File: config.mk
export PLATFORM = asap7
export DESIGN_NAME = input_current_accumulator_flat
export DESIGN_NICKNAME = d
export VERILOG_FILES = /design/src/rtl/snn_pkg.sv /design/src/rtl/input_current_accumulator_if.sv /design/src/rtl/lane_adder_tree.sv /design/src/rtl/input_current_accumulator.sv /design/src/flat_wrapper.sv
export SDC_FILE = /design/constraint.sdc
export NUM_CORES = 1
export LEC_CHECK = 0
export ABC_CLOCK_PERIOD_IN_PS = 940
export BUFFER_PORTS_ARGS = -buffer_cell BUFx2_ASAP7_75t_R
export CAP_MARGIN = 20
export CORE_MARGIN = 1.5
export CORE_UTILIZATION = 54
export CORNER = BC
export DETAILED_ROUTE_END_ITERATION = 10
export PLACE_DENSITY = 0.95
export SYNTH_ARGS = -nofsm -noshare
export SYNTH_HDL_FRONTEND = slang
export SYNTH_SLANG_ARGS = --single-unit
File: constraint.sdc
# times in ps, capacitances in fF
create_clock -name clk -period 940 [get_ports clk]
set_input_delay 47 -clock clk [delete_from_list [all_inputs] [get_ports clk]]
set_output_delay 47 -clock clk [all_outputs]
set_load 2 [all_outputs]
File: src/rtl/snn_pkg.sv
// Shared SNN helpers: default widths, ceil-log2, and signed saturation to an
// arbitrary output width.
package snn_pkg;

    localparam int WW_DEF = 8;
    localparam int OW_DEF = 8;

    typedef enum logic {
        IDLE  = 1'b0,
        ACCUM = 1'b1
    } acc_state_t;

    function automatic int clog2(input int n);
        int r;
        int v;
        r = 0;
        v = 1;
        while (v < n) begin
            v = v * 2;
            r++;
        end
        return r;
    endfunction

    // Clamp a wide signed value into the two's complement range of ow bits.
    function automatic logic signed [63:0] saturate(input logic signed [63:0] v,
                                                    input int ow,
                                                    output logic sat);
        logic signed [63:0] omax;
        logic signed [63:0] omin;
        logic signed [63:0] res;
        omax = (64'sd1 <<< (ow - 1)) - 64'sd1;
        omin = -(64'sd1 <<< (ow - 1));
        sat  = 1'b0;
        res  = v;
        if (v > omax) begin
            res = omax;
            sat = 1'b1;
        end else if (v < omin) begin
            res = omin;
            sat = 1'b1;
        end
        return res;
    endfunction

endpackage

File: src/rtl/input_current_accumulator_if.sv
// Start/busy/done handshake and data bus of the input-current accumulator.
interface input_current_accumulator_if #(
    parameter int M  = 24,
    parameter int WW = 8,
    parameter int OW = 8
);
    logic             start;
    logic [M-1:0]     input_spikes;
    logic [M*WW-1:0]  weights;
    logic             busy;
    logic             done;
    logic [OW-1:0]    input_current;
    logic             saturated;

    modport master (
        output start, input_spikes, weights,
        input  busy, done, input_current, saturated
    );

    modport slave (
        input  start, input_spikes, weights,
        output busy, done, input_current, saturated
    );
endinterface

File: src/rtl/lane_adder_tree.sv
// Combinational sum of one chunk: each lane adds its extended weight when its
// spike bit is set.
module lane_adder_tree #(
    parameter int LANES    = 4,
    parameter int WW       = 8,
    parameter int ACC_W    = 14,
    parameter bit SIGNED_W = 1'b1
) (
    input  logic [LANES-1:0]          spikes,
    input  logic [LANES-1:0][WW-1:0]  weights,
    output logic signed [ACC_W-1:0]   partial
);

    logic signed [ACC_W-1:0] term [LANES];

    for (genvar j = 0; j < LANES; j++) begin : g_lane
        logic sx;
        assign sx      = SIGNED_W ? weights[j][WW-1] : 1'b0;
        assign term[j] = spikes[j] ? {{(ACC_W-WW){sx}}, weights[j]} : '0;
    end

    always_comb begin
        partial = '0;
        for (int j = 0; j < LANES; j++) begin
            partial = partial + term[j];
        end
    end

endmodule

File: src/rtl/input_current_accumulator.sv
// Time-multiplexed input-current accumulator: sums LANES synapses per cycle
// over ceil(M/LANES) cycles, then saturates into an OW-bit signed current.
module input_current_accumulator
    import snn_pkg::*;
#(
    parameter int M        = 24,
    parameter int LANES    = 4,
    parameter int WW       = WW_DEF,
    parameter int OW       = OW_DEF,
    parameter bit SIGNED_W = 1'b1
) (
    input logic                          clk,
    input logic                          reset,
    input_current_accumulator_if.slave   bus
);

    localparam int NCHUNK = (M + LANES - 1) / LANES;
    localparam int ACC_W  = WW + clog2(M) + 1;
    localparam int IDX_W  = (NCHUNK > 1) ? clog2(NCHUNK) : 1;
    localparam int NPAD   = NCHUNK * LANES;

    acc_state_t              state, state_nx;
    logic [IDX_W-1:0]        idx, idx_nx;
    logic signed [ACC_W-1:0] acc, acc_nx;
    logic [M-1:0]            spk_lat, spk_nx;
    logic                    done_r, done_nx;
    logic [OW-1:0]           cur, cur_nx;
    logic                    sat_r, sat_nx;

    // Pad to a whole number of chunks so the tail lanes read zeros.
    logic [NPAD-1:0]         spk_pad;
    logic [NPAD-1:0][WW-1:0] w_pad;
    logic [LANES-1:0]          lane_spk;
    logic [LANES-1:0][WW-1:0]  lane_w;
    logic signed [ACC_W-1:0] partial;
    logic signed [ACC_W-1:0] sum;
    logic signed [63:0]      sat_val;
    logic                    sat_flag;
    logic                    unused_hi;

    always_comb begin
        spk_pad = '0;
        w_pad   = '0;
        for (int i = 0; i < M; i++) begin
            spk_pad[i] = spk_lat[i];
            w_pad[i]   = bus.weights[i*WW +: WW];
        end
    end

    assign lane_spk = spk_pad[int'(idx)*LANES +: LANES];
    assign lane_w   = w_pad[int'(idx)*LANES +: LANES];

    lane_adder_tree #(
        .LANES    (LANES),
        .WW       (WW),
        .ACC_W    (ACC_W),
        .SIGNED_W (SIGNED_W)
    ) u_tree (
        .spikes  (lane_spk),
        .weights (lane_w),
        .partial (partial)
    );

    always_comb begin
        state_nx  = state;
        idx_nx    = idx;
        acc_nx    = acc;
        spk_nx    = spk_lat;
        done_nx   = 1'b0;
        cur_nx    = cur;
        sat_nx    = sat_r;
        sum       = acc + partial;
        sat_val   = saturate(64'(sum), OW, sat_flag);
        unused_hi = ^sat_val[63:OW];
        case (state)
            IDLE: begin
                if (bus.start) begin
                    spk_nx   = bus.input_spikes;
                    acc_nx   = '0;
                    idx_nx   = '0;
                    state_nx = ACCUM;
                end
            end
            ACCUM: begin
                if (idx == IDX_W'(NCHUNK - 1)) begin
                    cur_nx   = sat_val[OW-1:0];
                    sat_nx   = sat_flag;
                    done_nx  = 1'b1;
                    state_nx = IDLE;
                end else begin
                    acc_nx = sum;
                    idx_nx = idx + IDX_W'(1);
                end
            end
            default: state_nx = IDLE;
        endcase
    end

    always_ff @(posedge clk or posedge reset) begin
        if (reset) begin
            state   <= IDLE;
            idx     <= '0;
            acc     <= '0;
            spk_lat <= '0;
            done_r  <= 1'b0;
            cur     <= '0;
            sat_r   <= 1'b0;
        end else begin
            state   <= state_nx;
            idx     <= idx_nx;
            acc     <= acc_nx;
            spk_lat <= spk_nx;
            done_r  <= done_nx;
            cur     <= cur_nx;
            sat_r   <= sat_nx;
        end
    end

    assign bus.busy          = (state == ACCUM);
    assign bus.done          = done_r;
    assign bus.input_current = cur;
    assign bus.saturated     = sat_r;

endmodule

File: src/flat_wrapper.sv
// flat-port wrapper written by rule: the top's interface ports become plain ports
module input_current_accumulator_flat import snn_pkg::*;
#(
    parameter int M        = 24,
    parameter int LANES    = 4,
    parameter int WW       = WW_DEF,
    parameter int OW       = OW_DEF,
    parameter bit SIGNED_W = 1'b1
)
  (clk, reset, bus_start, bus_input_spikes, bus_weights, bus_busy, bus_done, bus_input_current, bus_saturated);
  input_current_accumulator_if #(.M(M), .WW(WW), .OW(OW)) bus_i ();
  input logic clk;
  input logic reset;
  input wire logic [$bits(bus_i.start)-1:0] bus_start;
  input wire logic [$bits(bus_i.input_spikes)-1:0] bus_input_spikes;
  input wire logic [$bits(bus_i.weights)-1:0] bus_weights;
  output wire logic [$bits(bus_i.busy)-1:0] bus_busy;
  output wire logic [$bits(bus_i.done)-1:0] bus_done;
  output wire logic [$bits(bus_i.input_current)-1:0] bus_input_current;
  output wire logic [$bits(bus_i.saturated)-1:0] bus_saturated;
  assign bus_i.start = bus_start;
  assign bus_i.input_spikes = bus_input_spikes;
  assign bus_i.weights = bus_weights;
  assign bus_busy = bus_i.busy;
  assign bus_done = bus_i.done;
  assign bus_input_current = bus_i.input_current;
  assign bus_saturated = bus_i.saturated;
  input_current_accumulator #(.M(M), .LANES(LANES), .WW(WW), .OW(OW), .SIGNED_W(SIGNED_W)) u_core (.clk(clk), .reset(reset), .bus(bus_i));
endmodule
==> results of run 1 <==
[metrics by stage]
| stage | instances | instance area [um^2] | utilization [%] | setup slack, ps |
|---|---|---|---|---|
| final | 1141 | 110 | 66.9 | 137 |
| after global routing | 1141 | 110 | 66.9 | 106 |
| after CTS | 1141 | 110 | 66.9 | 135 |
| after detailed placement | 1133 | 109 | 66.2 | 140 |
| after global placement | 1133 | 109 | 66.2 | 155 |
| after floorplan | 861 | 93.6 | - | 237 |
[critical path, delay by kind of cell, from the launching register on]
family	cells	cell delay, ps
and+or+nand+nor	4	143
AOI/OAI and AO/OA	11	299
buffers and inverters	5	82
DFF	1	69
adders and majority gates	5	173
xor gates and xnor gates	1	23
[metal layers]
layer,up-vias,global-route usage [%],wire [um]
M1,3045,-,-
M2,4063,21.8,678
M3,697,20.2,1070
M4,174,5.48,383
M5,5,6.65,234
M6,0,0,5
M7,-,0,0
[cell type report]
cell class / count / area share, %
timing repair buffer: 234 / 15.6
tap: 94 / 2.49
inverter: 134 / 5.38
sequential: 52 / 17.9
tie: 52 / 2.07
multi-input combinational: 567 / 55.5
clock buffer: 5 / 0.464
clock inverter: 3 / 0.491
[cells in the mapped netlist (all sizes together), types with 4 or more instances]
master	number	share of area, %
XNOR2	23	4.1
DFFASRHQN	52	22
OR2	16	1.5
OAI21	8	1.0
AO22	4	0.59
INV	134	6.5
NAND2	127	12
MAJ	5	0.72
FA	24	5.4
AOI22	6	0.96
NOR2	16	1.6
BUF	56	5.1
OR4	4	0.45
AND3	17	1.6
AND2	47	4.5
OR3	35	3.3
AOI21	35	4.5
OA21	37	4.1
OAI22	4	0.64
OA211	75	9.6
XOR2	4	0.70
AO21	57	5.5
AND4	6	0.67
[cell families after synthesis]
logic type / after synthesis / share of synthesized area (%)
other: 1 / 0.0479
buffers and inverters: 190 / 11.5
and+or+nand+nor: 269 / 26.0
AOI/OAI and AO/OA: 242 / 29.9
xor gates and xnor gates: 27 / 4.77
DFF: 52 / 21.6
adders and majority gates: 29 / 6.08
[sequential cells by signal (all words and copies together) (netlist names)]
| name | cells |
|---|---|
| u_core.bus.saturated | 1 |
| u_core.spk_lat | 24 |
| u_core.bus.input_current | 8 |
| u_core.acc | 14 |
| u_core.idx | 3 |
| u_core.bus.busy | 1 |
| u_core.bus.done | 1 |
[placed cells by master (no fill, tap or decap), drive strengths merged]
cell type  instances
AND2              47
AND3              17
AND4               6
AO21              57
AO22               4
AO221              3
AO31               1
AO32               3
AOI21             35
AOI211             1
AOI22              6
AOI221             2
BUF              239
CKINVDC            1
DFFASRHQN         52
FA                24
INV              136
MAJ                5
NAND2            127
NOR2              16
NOR3               1
OA21              37
OA211             75
OA221              1
OA31               3
OA33               2
OAI21              8
OAI22              4
OR2               16
OR3               35
OR4                4
TIEHI             52
XNOR2             23
XOR2               4
[final timing paths]
path                                                   from                          end  slack (ps)  depth (start not counted)
worst max-delay path                          u_core.idx[2]  u_core.bus.input_current[3]         137                         26
worst min-delay path                    bus_input_spikes[6]            u_core.spk_lat[6]          11                          2
worst max register to register                u_core.idx[2]  u_core.bus.input_current[3]         137                         26
worst min register to register  u_core.bus.input_current[5]  u_core.bus.input_current[5]          38                          1
max in group asynchronous                             reset           u_core.spk_lat[19]         878                          3
min in group asynchronous                             reset  u_core.bus.input_current[7]          34                          3
==> metrics.md, run 1 <==
| Metric | Value |
|---|---|
| Critical Path RT | `982 ps` |
| Final period util | `85.4%` |
| Die Area | `256 um^2` |
| Overflow after GRT | `0` |
| Worst Hold Margin | `11.2 ps` |
| Cell Rows | `47` |
| Via count | `7984` |
| Port Buffer Count | `229` |
| ANT cells | `0` |
| Crit-path slowest cell | `DFFASRHQNx1` |
| Tmin final | `803 ps` |
| Register area | `19.7 um^2` |
| Die W | `16.0 um` |
| Hold Vio Cnt, Final | `0` |
| Register area share after synthesis | `21.6%` |
| Clk Latency, worst-skew pair | `48 ps` |
| Area of the multi-input gates | `61.1 um^2` |
| CTS root buffer | `BUFx4` |
| DRT iter0 DRCs | `232` |
| Vias in the first global route | `7600` |
| Nets | `1289` |
| 1st-pass router iterations | `4` |
| Largest net degree at the start of global routing | `147` |
| Crit Path Max Fanout | `34` |
| Initial Utilization | `55.6%` |
| Post-CTS Setup Bufs | `0` |
| CTS buffer count | `5` |
| TritonCTS clock tree | `done` |
| Wirelength per Cell | `2.08 um` |
| Outcome | `completed` |
| Clock Skew | `5.05 ps` |
| # DRC | `0` |
| Detail Placement HPWL | `2000 um` |
| Worst setup EP type | `flop` |
| Asr flop ratio synth | `100%` |
| Routed WL | `2370 um` |
| Final setup fails | `0` |
| CTS max path bufs | `2` |
| H-tree lvl count | `2` |
| Total GRT Usage | `10.9%` |
| Fraction of layout cells with a size suffix above 1 | `44.1%` |
| Core area | `164 um^2` |
| Post-CTS sizing | `0` |
| Slew @ Worst Pin | `296 ps` |
| CTS sink count | `52` |
| Routability Congestion | `0.610` |
| RSZ-0062 raised after global routing | `no` |
| Synthesized instance count | `810` |
| CP max stage delay | `69 ps` |
| Layout area overhead | `20.3%` |
| First-pass GRT wire length | `3690 um` |
| I/O pins | `230` |
| Via-to-Cell Ratio | `7.00` |
| Mapped cell area | `91.4 um^2` |
| Avg Cell Area, Syn | `0.113 um^2` |
| Flops & latches, synth | `52` |
| Setup Crit Path Kind | `flop to flop` |
| Die Span Y | `16.0 um` |
| # fillers | `853` |
| Cts hold-fix bufs | `0` |
| ANT nets after route | `0` |
| Commonest register cell after synthesis | `DFFASRHQNx1` |
| Max_slew headroom | `7.65%` |
| Final Max Tran Viols | `0` |
| Yosys warning total | `1` |
| Count of cell types in the netlist | `43` |
| Clock slew at reported path FFs | `26 ps` |
| CP Data Arrival Time | `846 ps` |
| Sum Neg Setup Slack | `0 ps` |
| Worst hold path type | `input port to flop` |
| Max-cap violations | `0` |
| CP startpoint kind | `flop` |
| Achievable Freq | `1250 MHz` |
Power of run 1 is left out: the tool's default activity adds up to more than one toggle a clock period on the data nets, which glitch-free logic cannot reach.
==> run 2: changes to the inputs <==
- ABC_CLOCK_PERIOD_IN_PS: 940 -> 710
- CORE_UTILIZATION: 54 -> 45
- HOLD_SLACK_MARGIN: default -> 10.0
- PLACE_DENSITY: 0.95 -> 0.87
- clock period: 940 -> 710 ps (I/O delays scaled with it)
==> metrics.md, run 2 (synthesis gave the netlist of run 1 again) <==
| Metric | Value |
|---|---|
| ANT cells | `0` |
| Reg-to-reg startpoint | `u_core.idx[0]` |
| Layout area overhead | `23.4%` |
| Worst hold path depth | `3` |
| H-tree lvl count | `2` |
| Worst setup EP type | `flop` |
| Final period util | `98.9%` |
| Nets | `1319` |
| Die Area | `298 um^2` |
| Max_slew headroom | `50.0%` |
| Routability Congestion | `0.569` |
| # DRC | `0` |
| Achievable Freq | `1420 MHz` |
| R2R Setup Slk | `8 ps` |
| Reg with most FFs | `u_core.spk_lat` |
| Hold Path Sink | `u_core.spk_lat[14]` |
| Wire length on M2 | `781 um` |
| Die Span Y | `17.3 um` |
| Cell Rows | `52` |
| CTS root buffer | `BUFx4` |
| TritonCTS clock tree | `done` |
| Critical Path RT | `754 ps` |
| CTS sink count | `52` |
| Detail Placement HPWL | `2040 um` |
| Max-cap violations | `0` |
| DRT iter0 DRCs | `284` |
| Max FFs per register | `24` |
| M3 routed WL | `1110 um` |
| Vias in the first global route | `7683` |
| Outcome | `completed` |
| Die W | `17.3 um` |
| Final setup fails | `0` |
| Final Max Tran Viols | `0` |
| Routed wl M4 | `305 um` |
| Worst hold path type | `input port to flop` |
| Via-to-Cell Ratio | `6.87` |
| Wirelength per Cell | `2.07 um` |
| ANT nets after route | `0` |
| R2r endpoint | `u_core.bus.input_current[3]` |
| Clock slew at reported path FFs | `23 ps` |
| Slew @ Worst Pin | `160 ps` |
| Core area | `199 um^2` |
| Largest net degree at the start of global routing | `80` |
| RSZ-0062 raised after global routing | `no` |
| CP startpoint kind | `flop` |
| Commonest non-fill, non-tap cell in the layout | `BUFx2` |
| Via count | `8111` |
| # fillers | `1056` |
| Clock Skew | `3.45 ps` |
| Routed WL | `2450 um` |
| Sum Neg Setup Slack | `0 ps` |
| I/O pins | `230` |
| Hold_sp | `bus_input_spikes[14]` |
| Clk Latency, worst-skew pair | `46 ps` |
| Initial Utilization | `45.8%` |
| Hold Vio Cnt, Final | `0` |
| Total GRT Usage | `9.59%` |
| CP Data Arrival Time | `746 ps` |
| Tmin final | `702 ps` |
| CTS buffer count | `5` |
| Most frequent cells in the layout | `BUFx2, INVx1, NAND2x1, OA211x2, AO21x1` |
| Worst r2r path cells | `25` |
| Register area | `19.7 um^2` |
| Crit Path Max Fanout | `79` |
| Fraction of layout cells with a size suffix above 1 | `45.7%` |
| 1st-pass router iterations | `4` |
| Overflow after GRT | `0` |
| CTS max path bufs | `2` |
| First-pass GRT wire length | `3740 um` |
| Setup Crit Path Kind | `flop to flop` |
| Area of the multi-input gates | `61.1 um^2` |
| Port Buffer Count | `229` |
## run 2: cell count changes in the layout (fill, tap and decap cells not counted), sizes merged
cell	delta
CKINVDC	-1
BUF	+31
## run 2: worst max-delay path, stage by stage, from the launching register on
cell         delay (ps)
DFFASRHQNx1          53
BUFx10               28
OA211x2              55
OR3x1                25
AOI21x1              13
FAx1                 29
INVx1                14
FAx1                 42
INVx1                14
FAx1                 29
BUFx3                18
NOR3x1               15
FAx1                 29
INVx1                12
MAJx2                22
AO221x1              22
OA211x2              28
OR3x1                24
AO221x1              22
OA211x2              28
OA221x2              20
AO32x1               27
XNOR2x1              23
OA31x2               31
OA211x2              25
AO21x2               18
## run 2: metrics by stage
step / worst slack [ps] / util [%] / hold slack, ps / cell area [um^2] / cells
floorplan: 7.38 / - / 37.2 / 93.6 / 861
global placement: 18.4 / 55.4 / 38.6 / 111 / 1156
detailed placement: 10.7 / 55.4 / 38.8 / 111 / 1156
CTS: 9.21 / 56.4 / 12.3 / 112 / 1179
global route: 1.53 / 56.6 / 11.2 / 113 / 1181
finish: 7.59 / 56.6 / 12.3 / 113 / 1181
## run 2: worst max path at each step
stage | from | end | slack, ps | depth (start not counted)
floorplan | u_core.idx[1] | u_core.bus.input_current[2] | 7 | 28
global placement | u_core.idx[0] | u_core.bus.input_current[3] | 18 | 24
detailed placement | u_core.idx[0] | u_core.bus.input_current[3] | 11 | 24
CTS | u_core.idx[0] | u_core.bus.input_current[3] | 9 | 24
global route | u_core.idx[0] | u_core.bus.input_current[3] | 2 | 24
finish | u_core.idx[0] | u_core.bus.input_current[3] | 8 | 25
## run 2: routing by layer
metal	vias up	GRT usage, %	share of wire (%)
M1	3106	-	-
M7	-	0	0
M5	0	5.86	10
M6	0	0	0
M3	624	17.8	45
M2	4189	20.2	32
M4	192	3.49	12
## run 2: cell type report
class	instances	area share (%)
clock buffer	6	0.608
clock inverter	2	0.155
inverter	134	5.25
multi-input combinational	567	54.2
sequential	52	17.5
tap	104	2.69
tie	52	2.02
timing repair buffer	264	17.6
## run 2: repair_timing
| action | in CTS | in global routing |
|---|---|---|
| hold buffers | 15 | 0 |
| gates resized for setup | 0 | 2 |
| setup buffers | 0 | 2 |
| endpoints found under the hold margin | 15 | 0 |
| setup endpoints to repair | 0 | 8 |
Power of run 2 is left out for the same reason.
